**config.mk**
```make
export PLATFORM = asap7
export DESIGN_NAME = bit_serial_subtractor
export DESIGN_NICKNAME = d
export VERILOG_FILES = /design/src/rtl/sub_pkg.sv /design/src/rtl/full_subtractor.sv /design/src/rtl/bit_serial_subtractor.sv
export SDC_FILE = /design/constraint.sdc
export NUM_CORES = 1
export LEC_CHECK = 0
export BUFFER_PORTS_ARGS = -buffer_cell BUFx4_ASAP7_75t_R
export CAP_MARGIN = 20
export CORE_MARGIN = 1.2
export CORE_UTILIZATION = 35
export CORNER = BC
export CTS_CLUSTER_SIZE = 12
export DETAILED_ROUTE_END_ITERATION = 8
export PLACE_DENSITY = 0.55
export SLEW_MARGIN = 10
export SYNTH_ARGS = -nofsm -noshare
export SYNTH_HDL_FRONTEND = slang
export SYNTH_SLANG_ARGS = --single-unit
```
**constraint.sdc**
```tcl
# times in ps, capacitances in fF
create_clock -name clk -period 350 [get_ports clk]
set_input_delay 17.5 -clock clk [delete_from_list [all_inputs] [get_ports clk]]
set_output_delay 17.5 -clock clk [all_outputs]
set_load 2 [all_outputs]
```
**src/rtl/sub_pkg.sv**
```systemverilog
// ============================================================================
// Module   : sub_pkg
// Brief    : Shared state encoding and default width for the serial subtractor.
// Revision : 1.0
// ============================================================================
`timescale 1ns/1ps
`default_nettype none

package sub_pkg;

    localparam int SUB_DEF_WIDTH = 8;

    typedef enum logic [1:0] {
        ST_IDLE  = 2'd0,
        ST_SHIFT = 2'd1,
        ST_DONE  = 2'd2
    } state_t;

endpackage

`default_nettype wire

```
**src/rtl/full_subtractor.sv**
```systemverilog
// ============================================================================
// Module   : full_subtractor
// Brief    : Single-bit combinational full subtractor (a - b - b_in).
// Revision : 1.0
// ============================================================================
`timescale 1ns/1ps
`default_nettype none

module full_subtractor (
    input  logic a,
    input  logic b,
    input  logic b_in,
    output logic diff,
    output logic b_out
);

    assign diff  = a ^ b ^ b_in;
    assign b_out = (~a & b) | (~(a ^ b) & b_in);

endmodule

`default_nettype wire

```
**src/rtl/bit_serial_subtractor.sv**
```systemverilog
// ============================================================================
// Module   : bit_serial_subtractor
// Brief    : LSB-first serial a - b - borrow_in with start/busy/done framing.
//            Define SERIAL_SUB_OVF_EN to add the signed-overflow output ovf.
// Revision : 1.0
// ============================================================================
`timescale 1ns/1ps
`default_nettype none

module bit_serial_subtractor
    import sub_pkg::*;
#(
    parameter int WIDTH = SUB_DEF_WIDTH
) (
    input  logic             clk,
    input  logic             rst,
    input  logic             start,
    input  logic [WIDTH-1:0] a,
    input  logic [WIDTH-1:0] b,
    input  logic             borrow_in,
    output logic             busy,
    output logic             done,
    output logic [WIDTH-1:0] diff,
    output logic             borrow_out
`ifdef SERIAL_SUB_OVF_EN
    ,
    output logic             ovf
`endif
);

    localparam int            CW     = (WIDTH > 1) ? $clog2(WIDTH) : 1;
    localparam logic [CW-1:0] C_LAST = CW'(WIDTH - 1);

    state_t           state_q, state_d;
    logic [WIDTH-1:0] sa_q, sb_q, diff_q;
    logic [WIDTH-2:0] rs_q;
    logic             bf_q, bout_q;
    logic [CW-1:0]    cnt_q;
    logic             w_d, w_bo, w_last;
    logic [WIDTH-1:0] w_rs_next;

    full_subtractor u_cell (
        .a    (sa_q[0]),
        .b    (sb_q[0]),
        .b_in (bf_q),
        .diff (w_d),
        .b_out(w_bo)
    );

    // Only WIDTH-1 result bits are stored; the final bit joins them on the last step.
    assign w_rs_next = {w_d, rs_q};
    assign w_last    = (cnt_q == C_LAST);

    always_comb begin
        state_d = state_q;
        busy    = 1'b0;
        done    = 1'b0;
        case (state_q)
            ST_IDLE:  if (start) state_d = ST_SHIFT;
            ST_SHIFT: begin
                busy = 1'b1;
                if (w_last) state_d = ST_DONE;
            end
            ST_DONE:  begin
                done    = 1'b1;
                state_d = ST_IDLE;
            end
            default:  state_d = ST_IDLE;
        endcase
    end

    always_ff @(posedge clk) begin
        if (rst) begin
            state_q <= ST_IDLE;
            sa_q    <= '0;
            sb_q    <= '0;
            rs_q    <= '0;
            diff_q  <= '0;
            bf_q    <= 1'b0;
            bout_q  <= 1'b0;
            cnt_q   <= '0;
        end else begin
            state_q <= state_d;
            if (state_q == ST_IDLE && start) begin
                sa_q  <= a;
                sb_q  <= b;
                bf_q  <= borrow_in;
                cnt_q <= '0;
            end else if (state_q == ST_SHIFT) begin
                sa_q  <= sa_q >> 1;
                sb_q  <= sb_q >> 1;
                rs_q  <= w_rs_next[WIDTH-1:1];
                bf_q  <= w_bo;
                cnt_q <= cnt_q + CW'(1);
                if (w_last) begin
                    diff_q <= w_rs_next;
                    bout_q <= w_bo;
                end
            end
        end
    end

`ifdef SERIAL_SUB_OVF_EN
    logic ovf_q;

    // On the MSB step bf_q is the borrow into the MSB, w_bo the borrow out of it.
    always_ff @(posedge clk) begin
        if (rst) begin
            ovf_q <= 1'b0;
        end else if (state_q == ST_SHIFT && w_last) begin
            ovf_q <= bf_q ^ w_bo;
        end
    end

    assign ovf = ovf_q;
`endif

    assign diff       = diff_q;
    assign borrow_out = bout_q;

endmodule

`default_nettype wire
```
## After elaboration in Yosys (flattened, before gate mapping)

Cells that the tools add are included.

- Register bits after elaboration: 38
- Latch bits: 0
- RAM bits: 0
- Bits in read-only memories: 0
- Output and inout bits: 11
- Memories: 0

- $add $sub $neg: 1
- Multipliers: 0
- Div/mod/pow operators: 0
- $lt $le $gt $ge: 0
- Eq/ne operators: 5
- Shift operators: 0
- Multiplexer cells: 11
- Bitwise gates (word level): 8
- Reductions and logical operators: 7

Operators with widths:

| operator | count |
|---|---|
| 8-bit 2-to-1 mux | 4 |
| 1-bit 2-to-1 mux | 4 |
| 2-bit 2-to-1 mux | 2 |
| 2-bit inequality test (second input constant) | 2 |
| 2-bit case mux with 2 select lines | 1 |
| 2-bit AND reduction | 2 |
| 3-bit by 1-bit adder with 3-bit output (second input constant) | 1 |
| 3-bit equality test (second input constant) | 1 |
| 1-bit inverter | 3 |
| 3-bit AND reduction | 1 |
| 1-bit bitwise AND | 2 |
| 2-bit by 1-bit equality test with 1-bit output (second input constant) | 1 |
| 2-bit equality test (second input constant) | 1 |
| 2-bit logical NOT | 1 |
| 2-bit nonzero test | 1 |
| 2-bit OR reduction | 1 |
| 1-bit XOR | 2 |
| 1-bit logical AND | 1 |
| 1-bit bitwise OR | 1 |

## Longest topological paths before layout

Gate-level depths: netlist of run 1.

- Depth after elaboration: 6
- Mapped depth: 6
- Depth with buffers taken out: 5

## Cells and area by module

A second synthesis of run 1 with hierarchy kept.

- Cell total of the unflattened synthesis: 238
- Area total of the unflattened synthesis: 31.478 µm²

Modules (own cells, without submodules):

| module | instances | cells an instance | area an instance (µm²) | sequential area each (µm²) |
|---|---|---|---|---|
| bit_serial_subtractor | 1 | 235 | 31.128 | 11.081 |
| full_subtractor | 1 | 3 | 0.350 | 0.000 |

## Least setup slack after synthesis of run 1

OpenSTA, ideal clock, no wires.

- Path kind: register -> register
- From: reg state_q[0]
- To: reg sb_q[7]
- Arrival time: 147.7 ps
- Data required time: 335.1 ps
- Slack: 187.4 ps
- Stages on the path, launching flop included: 7
- Path buffers: 1
- Clock period less this slack: 162.6 ps
- Cells stage by stage: DFFHQNx1 -> INVx4 -> NAND2x2 -> INVx4 -> BUFx6f -> OR3x1 -> AOI21x1

- Cells in the longest elaborated chain, start to end: 3

RTL lines:

| element | RTL line | RTL |
|---|---|---|
| from (decl) | bit_serial_subtractor.sv:34 | `state_t state_q, state_d;` |
| from (signal assigned) | bit_serial_subtractor.sv:83 | `state_q <= state_d;` |
| 2-bit logical NOT | bit_serial_subtractor.sv:84 | `if (state_q == ST_IDLE && start) begin` |
| 1-bit logical AND | bit_serial_subtractor.sv:84 |  |
| 8-bit 2-to-1 mux / 2-bit nonzero test (equally long branches) | - |  |
| to (signal assigned) | bit_serial_subtractor.sv:91 | `sb_q <= sb_q >> 1;` |
| to (decl) | bit_serial_subtractor.sv:35 | `logic [WIDTH-1:0] sa_q, sb_q, diff_q;` |

Several ways; a longest one is shown, not always the timed one.
A chain may end at the register's enable or synchronous reset.

## Worst setup path in the final report of run 1

- From: reg state_q[1]
- To: out busy

- Cells in the longest elaborated chain, start to end: 2

RTL lines:

| element | RTL line | RTL |
|---|---|---|
| 2-bit by 1-bit equality test with 1-bit output | bit_serial_subtractor.sv:58 | `case (state_q)` |
| 1-bit 2-to-1 mux | bit_serial_subtractor.sv:58 |  |
| to (decl) | bit_serial_subtractor.sv:21 | `output logic busy,` |

No other way between the ends.

==> reports/qor_table.md, run 1 <==
| Item | Value |
|:---|:---|
| YS warnings | 1 |
| Setup Skew | 3.029 ps |
| Count of clock tree sinks | 38 |
| Routed WL | 412 um |
| Total placed cells including tap cells | 267 |
| Average cell area after synthesis | 0.1306 um2 |
| Startpoint of the lowest-slack register-to-register path | state_q[1] |
| Final hold violation count | 0 |
| Overall track demand over capacity in global routing | 4.506% |
| Worst-path fanout max | 21 |
| Synthesis-stage register bit count | 38 |
| Leakage | 18.03 nW |
| Worst ir drop on vdd | 1946 uV |
| Nets@finish | 238 |
| Category of the most critical setup path | register to primary output |
| Slew at the pin closest to its max-slew limit | 137.3 ps |
| Post-CTS Setup Repair Bufs | 0 |
| TritonCTS Buffers | 5 |
| Clk buf depth | 2 |
| Pins Over Slew Limit | 0 |
| Synthesized net count | 210 |
| Count of endpoints failing setup in the final report | 0 |
| Insertion delay of the later-clocked pin in the worst-skew pair | 38 ps |
| Layout overhead on the synthesized area | 18.07% |
| Via count of the first global-routing pass | 1561 |
| Initial cell density of the core | 36.64% |
| Min-delay src | rst |
| Worst-path clk slew | 25 ps |
| Max H-tree Level | 2 |
| Global route total overflow | 0 |
| DRT antenna net count | 0 |
| First-pass GRT wire length | 668 um |
| Number of cells upsized or downsized after cts | 0 |
| Ratio of cells with drive above 1 in the final layout | 37.04% |
| Register area share after synthesis | 44.89% |
| Final estimated routing congestion in global placement | 0.5053 |
| Via Count | 1631 |
| Outcome | finished, final reports clean |
| Non-filler cells in the finished layout | 276 |
| Largest net degree at the start of global routing | 33 |
| Area of all placed cells without fillers | 29.15 um2 |
| Number of primary I/O pins | 31 |
| Unrepaired setup endpoints after global routing | no |
| Number of max-cap violations | 0 |
| Remaining routing DRC violations | 0 |
| Root buf cell | BUFx2_ASAP7_75t_R |
| Nature of the critical path endpoint | primary output |
| CTS tree | built |
| CP arrival | 227 ps |
| Routed via count divided by cell count | 5.909 |
| Die height | 10.80 um |
| HPWL after detailed placement | 287.2 um |
| Slew headroom | 57.09% |
| Core box area | 67.36 um2 |
| Chip width | 10.80 um |
| Number of diodes | 0 |
| Detailed router's first-iteration violation count | 36 |
| Commonest non-fill, non-tap cells in the layout | DFFHQNx1_ASAP7_75t_R (38), NAND2x1_ASAP7_75t_R (32), BUFx4_ASAP7_75t_R (30) |
| Element type at the critical path start | register |
| Netlist cell types | 22 |
| Count of input and output buffers | 30 |
| Commonest non-fill, non-tap cell in the layout | DFFHQNx1_ASAP7_75t_R |
| DR pass1 iterations | 2 |
| Post-Synthesis Cells | 189 |
| Die area | 116.6 um2 |
| Top achievable clock speed | 4.094 GHz |
| Hold/Removal Path Class | primary input to register |
| Netlist area before placement | 24.68 um2 |
| Minimum clock period after layout | 244.2 ps |
| Placed standard-cell area | 28.45 um2 |
| Mean routed wirelength per cell | 1.493 um |
| CTS hold repair buffers | 3 |
| Site Rows | 30 |
| Start point of the critical path | state_q[1] |
| Pwr per Cell Area | 10850 nW/um2 |
| Setup_tns | 0 ps |
| Final worst path period share | 69.78% |
| Worst path required time | 333 ps |
==> synth_stat cells <==
cell | count | area, um2
AND2x2_ASAP7_75t_R | 15 | 1.312
AND3x1_ASAP7_75t_R | 2 | 0.1750
AND3x4_ASAP7_75t_R | 1 | 0.2041
AO21x1_ASAP7_75t_R | 9 | 0.7873
AO32x1_ASAP7_75t_R | 15 | 1.750
AOI21x1_ASAP7_75t_R | 2 | 0.2333
BUFx2_ASAP7_75t_R | 8 | 0.5832
BUFx3_ASAP7_75t_R | 2 | 0.1750
BUFx6f_ASAP7_75t_R | 2 | 0.2916
DFFHQNx1_ASAP7_75t_R | 38 | 11.08
FAx1_ASAP7_75t_R | 1 | 0.2041
INVx1_ASAP7_75t_R | 24 | 1.050
INVx4_ASAP7_75t_R | 2 | 0.1750
NAND2x1_ASAP7_75t_R | 32 | 2.799
NAND2x2_ASAP7_75t_R | 1 | 0.1458
NOR2x1_ASAP7_75t_R | 6 | 0.5249
OA211x2_ASAP7_75t_R | 16 | 1.866
OA21x2_ASAP7_75t_R | 5 | 0.5103
OAI21x1_ASAP7_75t_R | 1 | 0.1166
OR3x1_ASAP7_75t_R | 5 | 0.4374
OR4x1_ASAP7_75t_R | 1 | 0.1021
XNOR2x2_ASAP7_75t_R | 1 | 0.1604
==> state kept, by name (all words and copies together) (netlist names) <==
name	flops
rs_q	7
borrow_out	1
cnt_q	3
bf_q	1
sb_q	8
sa_q	8
diff	8
state_q	2
==> stage by stage <==
stage	power, mW	util [%]	hold slack, ps	setup slack, ps
6_report	0.3163	43.27	2.329	105.8
4_1_cts	0.3184	43.27	1.573	106.9
3_3_place_gp	0.2466	42.23	33.45	136.2
5_1_grt	0.3256	43.27	0.9703	96.41
3_5_place_dp	0.2463	42.23	33.56	133.5
2_1_floorplan	0.2362	-	22.59	187.4
==> area by class of cell <==
cell class              count  area (um2)
clock buffers               6      0.4811
flip-flops and latches     38       11.08
inverters                  26       1.225
well taps                  60       1.750
multi-input cells         113       11.33
repair buffers             33       3.281
fillers                   340       38.21
==> logic make-up after synthesis <==
logic type	synth area share [%]
adders and majority gates	0.8269
buffers and inverters	9.214
xor gates and xnor gates	0.6497
DFF	44.89
AOI/OAI and AO/OA	21.32
and+or+nand+nor	23.10
==> where the power goes <==
group	total (mW)	switching [mW]	internal [mW]	leakage, nW
logic	0.0568	0.0263	0.0305	11.5
registers	0.183	0.00703	0.176	6.19
clock network	0.0762	0.0500	0.0263	0.304
==> per-layer routing <==
metal	GRT usage, %	wire [um]	vias up	part of all wire [%]
M7	0	0	-	0
M6	0	0	0	0
M5	1.801	19	0	4.6
M4	2.055	32	21	7.8
M3	8.712	189	82	46
M2	9.453	170	844	41
M1	-	-	684	-
==> final timing paths <==
| check | end | cells past startpoint | slack (ps) |
|---|---|---|---|
| worst max-delay path | busy | 3 | 106 |
| worst min register to register | cnt_q[2] | 2 | 47 |
| worst min-delay path | sb_q[7] | 3 | 2 |
| worst max register to register | sa_q[7] | 5 | 132 |
==> critical path: stages (launching register included) <==
cell and delay [ps]:
DFFHQNx1_ASAP7_75t_R 70, NAND2x2_ASAP7_75t_R 49, INVx4_ASAP7_75t_R 31, BUFx4_ASAP7_75t_R 31
Power figures use the tool's default switching activity.
==> run 2: changes to the inputs <==
ABC_AREA = 1   (was default)
clock period = 260 ps   (was 350 ps; I/O delays follow)
==> run 2 against run 1 <==
Effect of this change:
- register-to-register slack lost 74 ps
- synthesized cell count grew 32%
- highest routed layer unchanged
- combinational power grew 74%
==> reports/qor_table.md, run 2 <==
| Item | Value |
|:---|:---|
| Outcome | finished, final reports clean |
| # fillers | 442 |
| Layout overhead on the synthesized area | 15.82% |
| Cell taking the most area after synthesis | DFFHQNx1_ASAP7_75t_R |
| Total placed cells including tap cells | 334 |
| Max H-tree Level | 2 |
| Nature of the critical path endpoint | register |
| Mean routed wirelength per cell | 1.421 um |
| Flop pwr share | 53.1% |
| Overall track demand over capacity in global routing | 4.654% |
| First-pass GRT wire length | 830 um |
| Worst r2r path cells | 4 |
| HPWL after detailed placement | 332 um |
| Count of input and output buffers | 30 |
| Via Count | 1881 |
| YS warnings | 1 |
| Minimum clock period after layout | 202.0 ps |
| Final estimated routing congestion in global placement | 0.5008 |
| Nets@finish | 302 |
| Leakage | 21.33 nW |
| Setup Skew | 3.066 ps |
| Switching component of the power | 139.8 uW |
| Number of primary I/O pins | 31 |
| Number of cells on the worst hold path | 4 |
| Initial cell density of the core | 36.84% |
| Relative contribution of the clock network to total power | 25.0% |
| DRT antenna net count | 0 |
| Category of the most critical setup path | register to register |
| Remaining routing DRC violations | 0 |
| Combinational fraction of design power | 21.9% |
| Via count of the first global-routing pass | 1920 |
| Die height | 11.71 um |
| Routed WL | 493 um |
| Core box area | 82.27 um2 |
| Register area share after synthesis | 36.56% |
| Library cell contributing the largest single delay on the critical path | DFFHQNx1_ASAP7_75t_R |
| Routed via count divided by cell count | 5.421 |
| Pins Over Slew Limit | 0 |
| Commonest non-fill, non-tap cell in the layout | NAND2x1_ASAP7_75t_R |
| Commonest non-fill, non-tap cells in the layout | NAND2x1_ASAP7_75t_R (72), INVx1_ASAP7_75t_R (49), DFFHQNx1_ASAP7_75t_R (38) |
| Synth Flop Type | DFFHQNx1_ASAP7_75t_R |
| Netlist area before placement | 30.31 um2 |
| Worst-path fanout max | 16 |
| Netlist cell types | 20 |
| Area of all placed cells without fillers | 35.11 um2 |
| Slew headroom | 56.05% |
| Placed standard-cell area | 34.12 um2 |
| Count of endpoints failing setup in the final report | 0 |
| TritonCTS Buffers | 5 |
| Die area | 137.0 um2 |
| Internal Power | 312.3 uW |
| Clk buf depth | 2 |
| Synth cell count leaders | NAND2x1_ASAP7_75t_R (72), INVx1_ASAP7_75t_R (49), DFFHQNx1_ASAP7_75t_R (38) |
| CP arrival | 229 ps |
| Largest net degree at the start of global routing | 30 |
| Setup_tns | 0 ps |
| Final hold violation count | 0 |
| Worst path required time | 287 ps |
| Site Rows | 33 |
| Series of cell instances along the critical path | NOR2x2, NAND3x1, NAND2x1, AOI21x1 |
| Unrepaired setup endpoints after global routing | no |
| Worst ir drop on vdd | 2462 uV |
| Post-Synthesis Cells | 249 |
| Detailed router's first-iteration violation count | 30 |
| Top cells by area in the synthesized netlist | DFFHQNx1_ASAP7_75t_R (37%), NAND2x1_ASAP7_75t_R (21%), AOI21x1_ASAP7_75t_R (9.2%) |
| Number of max-cap violations | 0 |
| Worst setup slack before clock tree synthesis | 57.14 ps |
| Insertion delay of the later-clocked pin in the worst-skew pair | 39 ps |
| Final worst path period share | 77.70% |
| Global route total overflow | 0 |
| Average cell area after synthesis | 0.1217 um2 |
| Element type at the critical path start | register |
| Area share of the largest cell type after synthesis | 36.56% |
| Top achievable clock speed | 4.950 GHz |
| Chip width | 11.71 um |
| Synthesized net count | 270 |
| Synth async-reset ratio | 0% |
| Hold_ws | 1.959 ps |
| Number of diodes | 0 |
| Hold/Removal Path Class | primary input to register |
| CTS tree | built |
| Non-filler cells in the finished layout | 347 |
| Number of cells upsized or downsized after cts | 0 |
| Switching Share | 30.93% |
| Root buf cell | BUFx2_ASAP7_75t_R |
| DR pass1 iterations | 2 |
| Worst-path clk slew | 26 ps |
| Setup WS post-layout | 57.97 ps |
| Pwr per Cell Area | 12880 nW/um2 |
| Ratio of cells with drive above 1 in the final layout | 24.20% |
| Delay of the slowest cell on the worst path | 62 ps |
| Synthesis-stage register bit count | 38 |
| Slew at the pin closest to its max-slew limit | 140.7 ps |
| Count of clock tree sinks | 38 |
| Top-count cell post-synth | NAND2x1_ASAP7_75t_R |
run 2: power groups by stage:
stage	Clock [mW]	Combinational, mW	Sequential (mW)
2_1_floorplan	0	0.0859	0.247
3_3_place_gp	0	0.0979	0.249
3_5_place_dp	0	0.0977	0.249
4_1_cts	0.115	0.100	0.240
5_1_grt	0.121	0.105	0.241
6_report	0.113	0.0990	0.240
run 2: final timing paths:
check,start,to,slack [ps]
setup / recovery,state_q[0],borrow_out,58
hold / removal,borrow_in,bf_q,2
hold reg to reg,cnt_q[1],cnt_q[1],45
setup reg to reg,state_q[0],borrow_out,58
run 2: per-layer routing:
| layer | global-route usage (%) | wire length (um) | vias to the layer above |
|---|---|---|---|
| M1 | - | - | 811 |
| M2 | 10.40 | 216 | 989 |
| M3 | 8.764 | 222 | 59 |
| M4 | 1.931 | 31 | 22 |
| M5 | 1.690 | 22 | 0 |
| M6 | 0 | 0 | 0 |
| M7 | 0 | 0 | - |
run 2: cell type report:
type | count | area, um2 | share of cell area [%]
Multi-Input combinational cell | 147 | 15.54 | 44.27
Timing Repair Buffer | 38 | 3.732 | 10.63
Inverter | 51 | 2.274 | 6.478
Clock buffer | 6 | 0.4811 | 1.370
Clock inverter | 1 | 0.07290 | 0.2076
Tap cell | 66 | 1.925 | 5.482
Sequential cell | 38 | 11.08 | 31.56
run 2: worst max-delay path: cells and delay by family, from the launching register on:
kind / cells / cell delay, ps
compound gates: 1 / 11
flops: 1 / 62
simple gates: 3 / 110
run 2: kinds of logic after synthesis:
group / Yosys count / synth area share, %
and+or+nand+nor: 100 / 33.19
buffers and inverters: 64 / 12.17
adders and majority gates: 1 / 0.6734
DFF: 38 / 36.56
AOI/OAI and AO/OA: 46 / 17.41
run 2: through the flow:
stage / utilization [%] / total power [mW]
2_1_floorplan: - / 0.3333
3_3_place_gp: 41.47 / 0.3467
3_5_place_dp: 41.47 / 0.3465
4_1_cts: 42.67 / 0.4557
5_1_grt: 42.67 / 0.4668
6_report: 42.67 / 0.4522
run 2: repair_timing:
| action | CTS | global route |
|---|---|---|
| setup buffers | 0 | 0 |
| hold endpoints to repair | 6 | 0 |
| hold buffers | 6 | 0 |
==> run 3: changes to the inputs <==
clock period = 190 ps   (was 260 ps; I/O delays follow)
==> run 3 against run 2 <==
Effect of this change:
- total power rose by 39%
- largest cell class unchanged
- global-route usage increased by 0.19 points
- highest routed layer unchanged
- routed wire length up 4.1%
- non-clock buffer count grew 17
- largest power group unchanged
==> reports/qor_table.md, run 3 (same netlist as run 2, synthesis figures left out) <==
| Item | Value |
|:---|:---|
| Pwr per Cell Area | 17170 nW/um2 |
| DRT antenna net count | 0 |
| Worst ir drop on vdd | 4126 uV |
| Number of diodes | 0 |
| Worst-path clk slew | 28 ps |
| Commonest non-fill, non-tap cell in the layout | NAND2x1_ASAP7_75t_R |
| Site Rows | 33 |
| CP arrival | 167 ps |
| Final worst path period share | 93.07% |
| Unrepaired setup endpoints after global routing | no |
| Area used by multi-input combinational logic | 15.54 um2 |
| Slew headroom | 84.90% |
| Final hold violation count | 0 |
| Remaining routing DRC violations | 0 |
| Initial cell density of the core | 36.84% |
| Count of clock tree sinks | 38 |
| Number of max-cap violations | 0 |
| Hold/Removal Path Class | primary input to register |
| Nets@finish | 319 |
| Power consumption | 629.0 uW |
| Root buf cell | BUFx2_ASAP7_75t_R |
| DR pass1 iterations | 2 |
| Detailed router's first-iteration violation count | 24 |
| Nature of the critical path endpoint | primary output |
| Minimum clock period after layout | 176.8 ps |
| Routed via count divided by cell count | 5.266 |
| Category of the most critical setup path | register to primary output |
| Ratio of cells with drive above 1 in the final layout | 29.19% |
| Worst-path fanout max | 12 |
| # fillers | 454 |
| First-pass GRT wire length | 864 um |
| Chip width | 11.71 um |
| Max H-tree Level | 2 |
| Leakage | 22.80 nW |
| Top achievable clock speed | 5.655 GHz |
| Mean routed wirelength per cell | 1.409 um |
| Via count of the first global-routing pass | 1947 |
| Clk buf depth | 2 |
| Number of primary I/O pins | 31 |
| Area occupied by registers | 11.11 um2 |
| Final estimated routing congestion in global placement | 0.5239 |
| HPWL after detailed placement | 361.8 um |
| Largest net degree at the start of global routing | 18 |
| Core box area | 82.27 um2 |
| Layout overhead on the synthesized area | 20.87% |
| Setup_tns | 0 ps |
| Count of input and output buffers | 30 |
| Global route total overflow | 0 |
| Via Count | 1917 |
| Overall track demand over capacity in global routing | 4.844% |
| Slew at the pin closest to its max-slew limit | 48.33 ps |
| Die height | 11.71 um |
| Pins Over Slew Limit | 0 |
| Die area | 137.0 um2 |
| TritonCTS Buffers | 5 |
| Element type at the critical path start | register |
| Commonest non-fill, non-tap cells in the layout | NAND2x1_ASAP7_75t_R (72), INVx1_ASAP7_75t_R (49), DFFHQNx1_ASAP7_75t_R (36) |
| Count of endpoints failing setup in the final report | 0 |
| Routed WL | 513 um |
| Worst path required time | 181 ps |
| Insertion delay of the later-clocked pin in the worst-skew pair | 39 ps |
| Outcome | finished, final reports clean |
| CTS tree | built |
| Setup Skew | 4.058 ps |
[run 3: through the flow]
stage	worst slack, ps	instance area [um2]	utilization (%)	instances	hold WS (ps)
2_1_floorplan	40.63	30.31	-	249	11.84
3_3_place_gp	25.03	34.88	42.39	342	30.98
3_5_place_dp	23.80	34.88	42.39	342	31.12
4_1_cts	3.173	36.41	44.25	362	0.3976
5_1_grt	5.767	36.64	44.53	364	0.7289
6_report	13.16	36.64	44.53	364	0.5891
[run 3: critical path: stages, from the launching register on]
cell and delay, ps:
DFFHQNx2_ASAP7_75t_R 54, INVx2_ASAP7_75t_R 13, BUFx3_ASAP7_75t_R 30, NOR2x1_ASAP7_75t_R 11, BUFx4_ASAP7_75t_R 21
[run 3: repair_timing]
| item | CTS | global route |
|---|---|---|
| gates resized for setup | 2 | 0 |
| hold buffers | 13 | 0 |
| setup buffers | 0 | 2 |
| gates cloned | 0 | 0 |
| hold endpoints to repair | 20 | 0 |
| endpoints found under the setup margin | 2 | 2 |
[run 3: per-layer routing]
layer | part of all wire [%] | routed length (um) | track usage (%) | vias up
M7 | 0 | 0 | 0 | -
M6 | 0 | 0 | 0 | 0
M5 | 3.5 | 18 | 1.479 | 0
M4 | 5.3 | 27 | 1.755 | 18
M3 | 48 | 245 | 9.278 | 60
M2 | 43 | 222 | 11.13 | 994
M1 | - | - | - | 845
[run 3: area by class of cell]
| type | instances | share of cell area (%) |
|---|---|---|
| Sequential cell | 38 | 30.32 |
| Tap cell | 66 | 5.253 |
| Clock inverter | 1 | 0.1990 |
| Timing Repair Buffer | 55 | 14.29 |
| Clock buffer | 6 | 1.313 |
| Multi-Input combinational cell | 147 | 42.42 |
| Inverter | 51 | 6.208 |
[run 3: path summary, 6_finish.rpt]
check              from       end  slack [ps]  cells past startpoint
min reg2reg    cnt_q[1]  cnt_q[1]          45                      2
min                b[1]   sb_q[1]         0.6                      5
max          state_q[0]      done          13                      4
max reg2reg  state_q[0]   sa_q[4]          22                      7
[run 3: report_power, final]
group | total (mW) | internal (mW) | switching [mW]
logic | 0.146 | 0.0620 | 0.0837
registers | 0.328 | 0.322 | 0.00638
clock network | 0.155 | 0.0514 | 0.104
total | 0.629 | 0.435 | 0.194
